**src/rtl/cpu_pkg.sv**
```systemverilog
// Shared types and constants for the cpu_ctrl sequencer: opcodes, FSM states,
// instruction field positions and the ALU operation codes.
package cpu_pkg;

  localparam int OP_MSB  = 15;
  localparam int OP_LSB  = 12;
  localparam int RD_MSB  = 11;
  localparam int RD_LSB  = 8;
  localparam int RS1_MSB = 7;
  localparam int RS1_LSB = 4;
  localparam int RS2_MSB = 3;
  localparam int RS2_LSB = 0;
  localparam int IMM_MSB = 7;
  localparam int IMM_LSB = 0;

  typedef enum logic [3:0] {
    OP_NOP  = 4'h0,
    OP_ADD  = 4'h1,
    OP_SUB  = 4'h2,
    OP_AND  = 4'h3,
    OP_OR   = 4'h4,
    OP_XOR  = 4'h5,
    OP_LDI  = 4'h6,
    OP_MOV  = 4'h7,
    OP_JMP  = 4'h8,
    OP_BEQZ = 4'h9,
    OP_HALT = 4'hF
  } op_t;

  typedef enum logic [2:0] {
    ST_FETCH     = 3'd0,
    ST_DECODE    = 3'd1,
    ST_EXECUTE   = 3'd2,
    ST_WRITEBACK = 3'd3,
    ST_HALT      = 3'd4
  } state_t;

  // ALU codes; the ALU decodes these same values
  localparam logic [2:0] ALU_ADD   = 3'd0;
  localparam logic [2:0] ALU_SUB   = 3'd1;
  localparam logic [2:0] ALU_AND   = 3'd2;
  localparam logic [2:0] ALU_OR    = 3'd3;
  localparam logic [2:0] ALU_XOR   = 3'd4;
  localparam logic [2:0] ALU_PASSA = 3'd5;

endpackage

```
**src/rtl/cpu_decode.sv**
```systemverilog
// Combinational instruction decoder: splits the IR into register/immediate
// fields and classifies the opcode for the control FSM.
module cpu_decode
  import cpu_pkg::*;
(
  input  logic [15:0] ir_i,
  output logic [3:0]  rd_o,
  output logic [3:0]  rs1_o,
  output logic [3:0]  rs2_o,
  output logic [7:0]  imm_o,
  output logic [2:0]  alu_op_o,
  output logic        wb_sel_o,
  output logic        writes_reg_o,
  output logic        is_jmp_o,
  output logic        is_beqz_o,
  output logic        is_halt_o,
  output logic        is_illegal_o
);

  assign rd_o  = ir_i[RD_MSB:RD_LSB];
  assign rs1_o = ir_i[RS1_MSB:RS1_LSB];
  assign rs2_o = ir_i[RS2_MSB:RS2_LSB];
  assign imm_o = ir_i[IMM_MSB:IMM_LSB];

  always_comb begin
    alu_op_o     = ALU_ADD;
    wb_sel_o     = 1'b0;
    writes_reg_o = 1'b0;
    is_jmp_o     = 1'b0;
    is_beqz_o    = 1'b0;
    is_halt_o    = 1'b0;
    is_illegal_o = 1'b0;
    case (op_t'(ir_i[OP_MSB:OP_LSB]))
      OP_NOP:  ;
      OP_ADD:  begin writes_reg_o = 1'b1; alu_op_o = ALU_ADD;   end
      OP_SUB:  begin writes_reg_o = 1'b1; alu_op_o = ALU_SUB;   end
      OP_AND:  begin writes_reg_o = 1'b1; alu_op_o = ALU_AND;   end
      OP_OR:   begin writes_reg_o = 1'b1; alu_op_o = ALU_OR;    end
      OP_XOR:  begin writes_reg_o = 1'b1; alu_op_o = ALU_XOR;   end
      OP_LDI:  begin writes_reg_o = 1'b1; wb_sel_o = 1'b1;      end
      OP_MOV:  begin writes_reg_o = 1'b1; alu_op_o = ALU_PASSA; end
      OP_JMP:  is_jmp_o  = 1'b1;
      OP_BEQZ: is_beqz_o = 1'b1;
      OP_HALT: is_halt_o = 1'b1;
      default: is_illegal_o = 1'b1;
    endcase
  end

endmodule

```
**src/rtl/cpu_ctrl.sv**
```systemverilog
// Multi-cycle control sequencer: fetches 16-bit instructions, drives the
// register-file / ALU controls and maintains the program counter.
//
//   state        | meaning
//   -------------+--------------------------------------------------------
//   ST_FETCH     | instr_req high, wait for instr_valid, capture IR
//   ST_DECODE    | register addresses driven from IR, read data settles
//   ST_EXECUTE   | resolve branch/jump/halt, or move on to write-back
//   ST_WRITEBACK | one-cycle register-file write strobe, PC+1
//   ST_HALT      | terminal until RST
module cpu_ctrl
  import cpu_pkg::*;
#(
  parameter int PC_W    = 8,
  parameter int INSTR_W = 16
) (
  input  logic               CLK,
  input  logic               RST,
  output logic               instr_req,
  output logic [PC_W-1:0]    instr_addr,
  input  logic               instr_valid,
  input  logic [INSTR_W-1:0] instr_data,
  output logic [3:0]         RA1,
  output logic [3:0]         RA2,
  output logic [3:0]         WA,
  output logic               write_enable,
  output logic [2:0]         alu_op,
  output logic               wb_sel,
  output logic [7:0]         imm,
  input  logic [7:0]         RD1,
  output logic               halted,
  output logic               illegal
);

  state_t             state_q, state_d;
  logic [PC_W-1:0]    pc_q, pc_d;
  logic [INSTR_W-1:0] ir_q, ir_d;
  logic               halted_q, halted_d;
  logic               illegal_q, illegal_d;

  logic [3:0] dec_rd, dec_rs1, dec_rs2;
  logic [7:0] dec_imm;
  logic [2:0] dec_alu_op;
  logic       dec_wb_sel, dec_writes_reg, dec_is_jmp, dec_is_beqz;
  logic       dec_is_halt, dec_is_illegal;

  cpu_decode u_decode (
    .ir_i         (ir_q),
    .rd_o         (dec_rd),
    .rs1_o        (dec_rs1),
    .rs2_o        (dec_rs2),
    .imm_o        (dec_imm),
    .alu_op_o     (dec_alu_op),
    .wb_sel_o     (dec_wb_sel),
    .writes_reg_o (dec_writes_reg),
    .is_jmp_o     (dec_is_jmp),
    .is_beqz_o    (dec_is_beqz),
    .is_halt_o    (dec_is_halt),
    .is_illegal_o (dec_is_illegal)
  );

  always_ff @(posedge CLK) begin
    if (RST) begin
      state_q   <= ST_FETCH;
      pc_q      <= '0;
      ir_q      <= '0;
      halted_q  <= 1'b0;
      illegal_q <= 1'b0;
    end else begin
      state_q   <= state_d;
      pc_q      <= pc_d;
      ir_q      <= ir_d;
      halted_q  <= halted_d;
      illegal_q <= illegal_d;
    end
  end

  always_comb begin
    state_d      = state_q;
    pc_d         = pc_q;
    ir_d         = ir_q;
    halted_d     = halted_q;
    illegal_d    = illegal_q;
    instr_req    = 1'b0;
    write_enable = 1'b0;
    case (state_q)
      ST_FETCH: begin
        instr_req = 1'b1;
        if (instr_valid) begin
          ir_d    = instr_data;
          state_d = ST_DECODE;
        end
      end
      ST_DECODE: state_d = ST_EXECUTE;
      ST_EXECUTE: begin
        illegal_d = illegal_q | dec_is_illegal;
        if (dec_is_halt) begin
          halted_d = 1'b1;
          state_d  = ST_HALT;
        end else if (dec_writes_reg) begin
          state_d = ST_WRITEBACK;
        end else if (dec_is_jmp || (dec_is_beqz && (RD1 == 8'h00))) begin
          pc_d    = PC_W'(dec_imm);
          state_d = ST_FETCH;
        end else begin
          pc_d    = pc_q + PC_W'(1);
          state_d = ST_FETCH;
        end
      end
      ST_WRITEBACK: begin
        write_enable = 1'b1;
        pc_d         = pc_q + PC_W'(1);
        state_d      = ST_FETCH;
      end
      ST_HALT: state_d = ST_HALT;
      default: state_d = ST_FETCH;
    endcase
  end

  // BEQZ tests the register named in the rd field, so it reads it on port 1
  assign RA1        = dec_is_beqz ? dec_rd : dec_rs1;
  assign RA2        = dec_rs2;
  assign WA         = dec_rd;
  assign alu_op     = dec_alu_op;
  assign wb_sel     = dec_wb_sel;
  assign imm        = dec_imm;
  assign instr_addr = pc_q;
  assign halted     = halted_q;
  assign illegal    = illegal_q;

endmodule

```
**config.mk**
```make
export PLATFORM = asap7
export DESIGN_NAME = cpu_ctrl
export DESIGN_NICKNAME = d
export VERILOG_FILES = /design/src/rtl/cpu_pkg.sv /design/src/rtl/cpu_decode.sv /design/src/rtl/cpu_ctrl.sv
export SDC_FILE = /design/constraint.sdc
export NUM_CORES = 1
export LEC_CHECK = 0
export BUFFER_PORTS_ARGS = -buffer_cell BUFx2_ASAP7_75t_R
export CORE_UTILIZATION = 30
export CORNER = TC
export DETAILED_ROUTE_END_ITERATION = 7
export SLEW_MARGIN = 30
export SYNTH_ARGS = -nofsm -noshare
export SYNTH_HDL_FRONTEND = slang
export SYNTH_SLANG_ARGS = --single-unit
```
**constraint.sdc**
```tcl
# times in ps, capacitances in fF
create_clock -name CLK -period 270 [get_ports CLK]
set_clock_uncertainty 15 [all_clocks]
set_input_delay 40.5 -clock CLK [delete_from_list [all_inputs] [get_ports CLK]]
set_output_delay 40.5 -clock CLK [all_outputs]
set_load 0.5 [all_outputs]
```
==> Word level (Yosys, flattened, before mapping) <==
Cells that the tools add are included.
{ "classes": {"n_eq_ne": 17, "mux": 18, "n_bitwise": 1, "n_addsub": 1, "reduce_logical": 11} }
{ "ops": {"columns": ["operator", "count"], "rows": [
  ["$mux 8", 3],
  ["$eq 4x3->1 const B", 4],
  ["$pmux 8 s2", 1],
  ["$pmux 3 s5", 1],
  ["$eq 4x4->1 const B", 3],
  ["$pmux 3 s4", 1],
  ["$reduce_or 11->1", 1],
  ["$add 8x1->8 const B", 1],
  ["$eq 4x2->1 const B", 2],
  ["$logic_not 8->1", 1],
  ["$mux 1", 8],
  ["$reduce_or 7->1", 1],
  ["$eq 3x2->1 const B", 2],
  ["$mux 3", 2],
  ["$ne 2x2->1 const B", 3],
  ["$eq 4x1->1 const B", 1],
  ["$logic_not 4->1", 1],
  ["$mux 4", 1],
  ["$reduce_and 2->1", 2],
  ["$eq 3x1->1 const B", 1],
  ["$eq 3x3->1 const B", 1],
  ["$logic_not 3->1", 1],
  ["$reduce_and 3->1", 1],
  ["$mux 2", 1],
  ["other kinds (4)", 4]
]} }
{ "totals": {"wordCells": 53, "out_inout_bits": 36, "regBits": 29} }

==> Logic depth before layout (Yosys ltp) <==
{ "logic_depth": {"depth_word": 8, "depth_mapped": 6, "ltp_nobuf": 5} }

==> Modules after synthesis <==
From an unflattened synthesis, not the netlist that was laid out.
{ "hier_totals": {"cells_unflattened": 232, "hier_area_um2": 26.040} }
{ "by_module_without_submodules": {"columns": ["module", "area_each_um2", "n_inst", "seq_area_each_um2", "cells_each"], "rows": [
  ["cpu_ctrl", 22.439, 1, 8.456, 190],
  ["cpu_decode", 3.601, 1, 0.000, 42]
]} }

==> Worst setup path before layout <==
OpenSTA, ideal clock, no wires.
{ "synth_timing": {"kind": "reg2reg", "from": "register ir_q[13]", "to": "register pc_q[2], in the netlist instr_addr[2]", "stages_incl_launch_ff": 6, "t_arrival_ps": 255.2, "slack_ps": -20.3, "period_less_slack_ps": 290.3, "path_buffers": 0, "required_ps": 234.9, "cell_sequence": "DFFHQNx1 > OR3x1 > OR5x2 > NAND3x2 > AO21x1 > OA211x2"} }
{ "synth_between": {"elab_chain_len": 8} }
{ "synth_rtl": {"columns": ["item", "line_no", "rtl"], "rows": [
  ["start: declaration", "cpu_ctrl.sv:37", "logic [INSTR_W-1:0] ir_q, ir_d;"],
  ["start signal: assignment", "cpu_ctrl.sv:72", "ir_q <= ir_d;"],
  ["$eq 4x4->1", "cpu_decode.sv:33", "case (op_t'(ir_i[OP_MSB:OP_LSB]))"],
  ["$mux 1", "cpu_decode.sv:33", null],
  ["$logic_and 1x1->1", "cpu_ctrl.sv:102", "end else if (dec_is_jmp || (dec_is_beqz && (RD1 == 8'h00))) begin"],
  ["$logic_or 1x1->1", "cpu_ctrl.sv:102", null],
  ["$mux 8", "cpu_ctrl.sv:102", null],
  ["$mux 8", "cpu_ctrl.sv:100", "end else if (dec_writes_reg) begin"],
  ["$mux 8", "cpu_ctrl.sv:97", "if (dec_is_halt) begin"],
  ["$pmux 8 s2", "cpu_ctrl.sv:86", "case (state_q)"],
  ["end signal: assignment", "cpu_ctrl.sv:71", "pc_q <= pc_d;"],
  ["end: declaration", "cpu_ctrl.sv:36", "logic [PC_W-1:0] pc_q, pc_d;"]
]} }
Several ways; a longest one is shown, not always the timed one. The select of a mux whose other input is x is not followed.
A chain may end at the register's enable or synchronous reset.

==> Worst setup path in the final report <==
{ "layout_timing": {"from": "register ir_q[13]", "to": "output port RA1[3]"} }
{ "layout_between": {"elab_chain_len": 3} }
{ "layout_rtl": {"columns": ["item", "line_no", "rtl"], "rows": [
  ["$eq 4x4->1", "cpu_decode.sv:33", null],
  ["$mux 1", "cpu_decode.sv:33", null],
  ["$mux 4", "cpu_ctrl.sv:121", "assign RA1 = dec_is_beqz ? dec_rd : dec_rs1;"],
  ["end: declaration", "cpu_ctrl.sv:23", "output logic [3:0] RA1,"]
]} }
No other way between the ends.

==> run metrics <==
crit-path max FO 6; Pre-antenna DRT Iters 3; Die Area 119.3 µm²; fin crit share 1.097; Peak VDD IR approximately 1700 µV; Total GRT Usage 0.05965; Inserted Diodes 0; unrepaired setup endpoints after global routing true; clock latency on the worst-skew pair between 40 and 50 ps; core area 76.52 µm²; DR WL M4 between 60 and 70 µm; Syn-to-layout area delta 35.51%; Tot Pwr approximately 0.31 mW; Post-synth top flop DFFHQNx1; slowest stage delay, CP 59 ps; first-pass GRT wire length just over 900 µm; antenna viol nets, final 0; Place WS -7.526 ps; Multi-input gate area approximately 13 µm²; TritonCTS clock tree built; largest net degree at the start of global routing 24; grt ovf 0; drt total wl between 500 and 600 µm; Syn Nets 229; Yosys top cell by area DFFHQNx1; Buf/Inv on CP 2; Lkg Pwr between 30 and 40 nW; share of the synthesized area in the top cell type 0.3539; Initial DRC Count between 50 and 60; Slowest-stage cell, CP DFFHQNx1; most frequent cells in the layout BUFx2, DFFHQNx1, BUFx3; Nets 301; critical setup path kind register to output pin; Slew headroom 0.5785; Starting Density 0.3123; sequential element share of the synthesized area 0.3539; outcome finished with violations; Comb pwr share 0.317; H-tree levels 2; critical path capture point type output pin; type of origin of the critical path register; Clock power frac 0.228; M3 routed WL 249 µm; placer congestion estimate 0.5323; routed vias approximately 2100; count of input and output buffers 62; final worst slack -26.31 ps; post-DP HPWL roughly 420 µm; Yosys cell types 26; vias in the first global route ~2000; # DRC 0; Die W roughly 11 µm; sequential cell area roughly 8.5 µm²; min cycle time layout just under 300 ps; fmax 3.375 GHz; Yosys reg bits 29; Max-cap violations 0; Power Density a little under 10000 mW/mm²; NetSw slightly above 0.09 mW; final setup fails 14; Final Hold Vio Count 0; most common cell after layout, fill and taps aside BUFx2; Sequential Power Share 0.455; Clock transition at path regs ~27 ps; row cnt 32; Worst Max-Slew Pin Slew approximately 130 ps; largest cells by area after synthesis DFFHQNx1, OA211x2, AO21x1; io pins 63; Final Max Tran Viols 0; Yosys warnings 1; vias per std cell approximately 6; top layer in use M5; M2 Routed Length 233 µm; asr flop ratio synth 0; data arrival time of the critical path between 200 and 250 ps; Max clock buf depth 2; syn_area_per_cell approximately 0.12 µm²; cell-internal power 0.2212 mW; worst hold slack ~4.3 ps; Sw Share 0.2916; class of the worst hold path input port to register; share of cells above drive strength 1 0.5328; Crit path max-delay family simple AND/OR/NAND/NOR gates; fillers just under 400; cell mode on critical path BUFx3; CP Cell Sequence BUFx3, NAND2x2, OR2x6, OR3x1, OA21x2, BUFx3; Cells after Synth around 200; failing checks negative setup slack; # clock sinks 29; WL/cell 1.695 µm; die height approximately 11 µm; Clock Root Buffer BUFx2; mapped cell area 23.90 µm²; TritonCTS buffer count 5; CP required between 200 and 250 ps
state kept, by name, indices dropped and copies added, names as in the netlist:
signal / flops
state_q: 3
halted: 1
illegal: 1
instr_addr: 8
ir_q: 16
power groups by stage:
stage	combinational [mW]	sequential [mW]	clock [mW]
2_1_floorplan	0.0626	0.148	0
3_3_place_gp	0.0869	0.148	0
3_5_place_dp	0.0869	0.148	0
4_1_cts	0.0978	0.142	0.0719
5_1_grt	0.104	0.143	0.0759
6_report	0.0988	0.142	0.0712
repair_timing:
| item | CTS | global route |
|---|---|---|
| gates cloned | 1 | 0 |
| setup buffers | 7 | 2 |
| setup endpoints to repair | 16 | 16 |
| gates resized for setup | 21 | 4 |
| endpoints found under the hold margin | 0 | 2 |
| pin swaps | 8 | 4 |
| hold buffers | 0 | 2 |
cell type report:
| type | count | area share |
|---|---|---|
| clock buffer | 7 | 0.01711 |
| inverter | 30 | 0.04367 |
| multi-input combinational | 117 | 0.3935 |
| sequential | 29 | 0.2611 |
| tap | 64 | 0.05763 |
| timing repair buffer | 91 | 0.2269 |
logic make-up after synthesis:
kind of cell / share of synthesized area
flops: 0.3539
compound gates: 0.3002
buf+inv: 0.1391
xor+xnor: 0.006711
simple gates: 0.2001
worst reg2reg max path: cells and delay by family, from the launching register on:
kind            cells  stage delay, ps
simple gates        3             129
flops               1              60
buf+inv             1              25
compound gates      2              52
metal layers:
layer,vias to the layer above,GRT usage
M1,838,-
M2,1055,0.1346
M3,137,0.1075
M4,37,0.02925
M5,0,0.02243
M6,0,0
M7,-,0
through the flow:
stage	instances	util	setup TNS, ps	area [µm²]
2_1_floorplan	202	-	-74.51	23.90
3_3_place_gp	320	0.3920	-11.23	29.99
3_5_place_dp	320	0.3920	-32.74	29.99
4_1_cts	334	0.4183	-259.0	32.00
5_1_grt	338	0.4232	-372.3	32.38
6_report	338	0.4232	-268.4	32.38
worst paths after layout:
| path | start | endpoint | slack, ps | depth (start not counted) |
|---|---|---|---|---|
| max | ir_q[13] | RA1[3] | -26 | 6 |
| min | instr_data[5] | ir_q[5] | 4 | 2 |
| max reg2reg | ir_q[12] | instr_addr[6] | -21 | 6 |
| min reg2reg | halted | halted | 39 | 1 |
Yosys cell counts (2+ instances only):
cell / instances
AO32x1: 5
AO21x1: 23
OR2x2: 4
BUFx3: 3
AOI21x1: 5
NAND2x1: 3
BUFx2: 24
OR4x1: 8
AND3x1: 7
OA211x2: 18
AND2x2: 4
OAI21x1: 5
OA21x2: 8
DFFHQNx1: 29
OR3x1: 13
INVx1: 30
OR5x2: 2
NOR2x1: 2
AOI211x1: 2
Note: power is estimated with default switching activity, not from simulation.
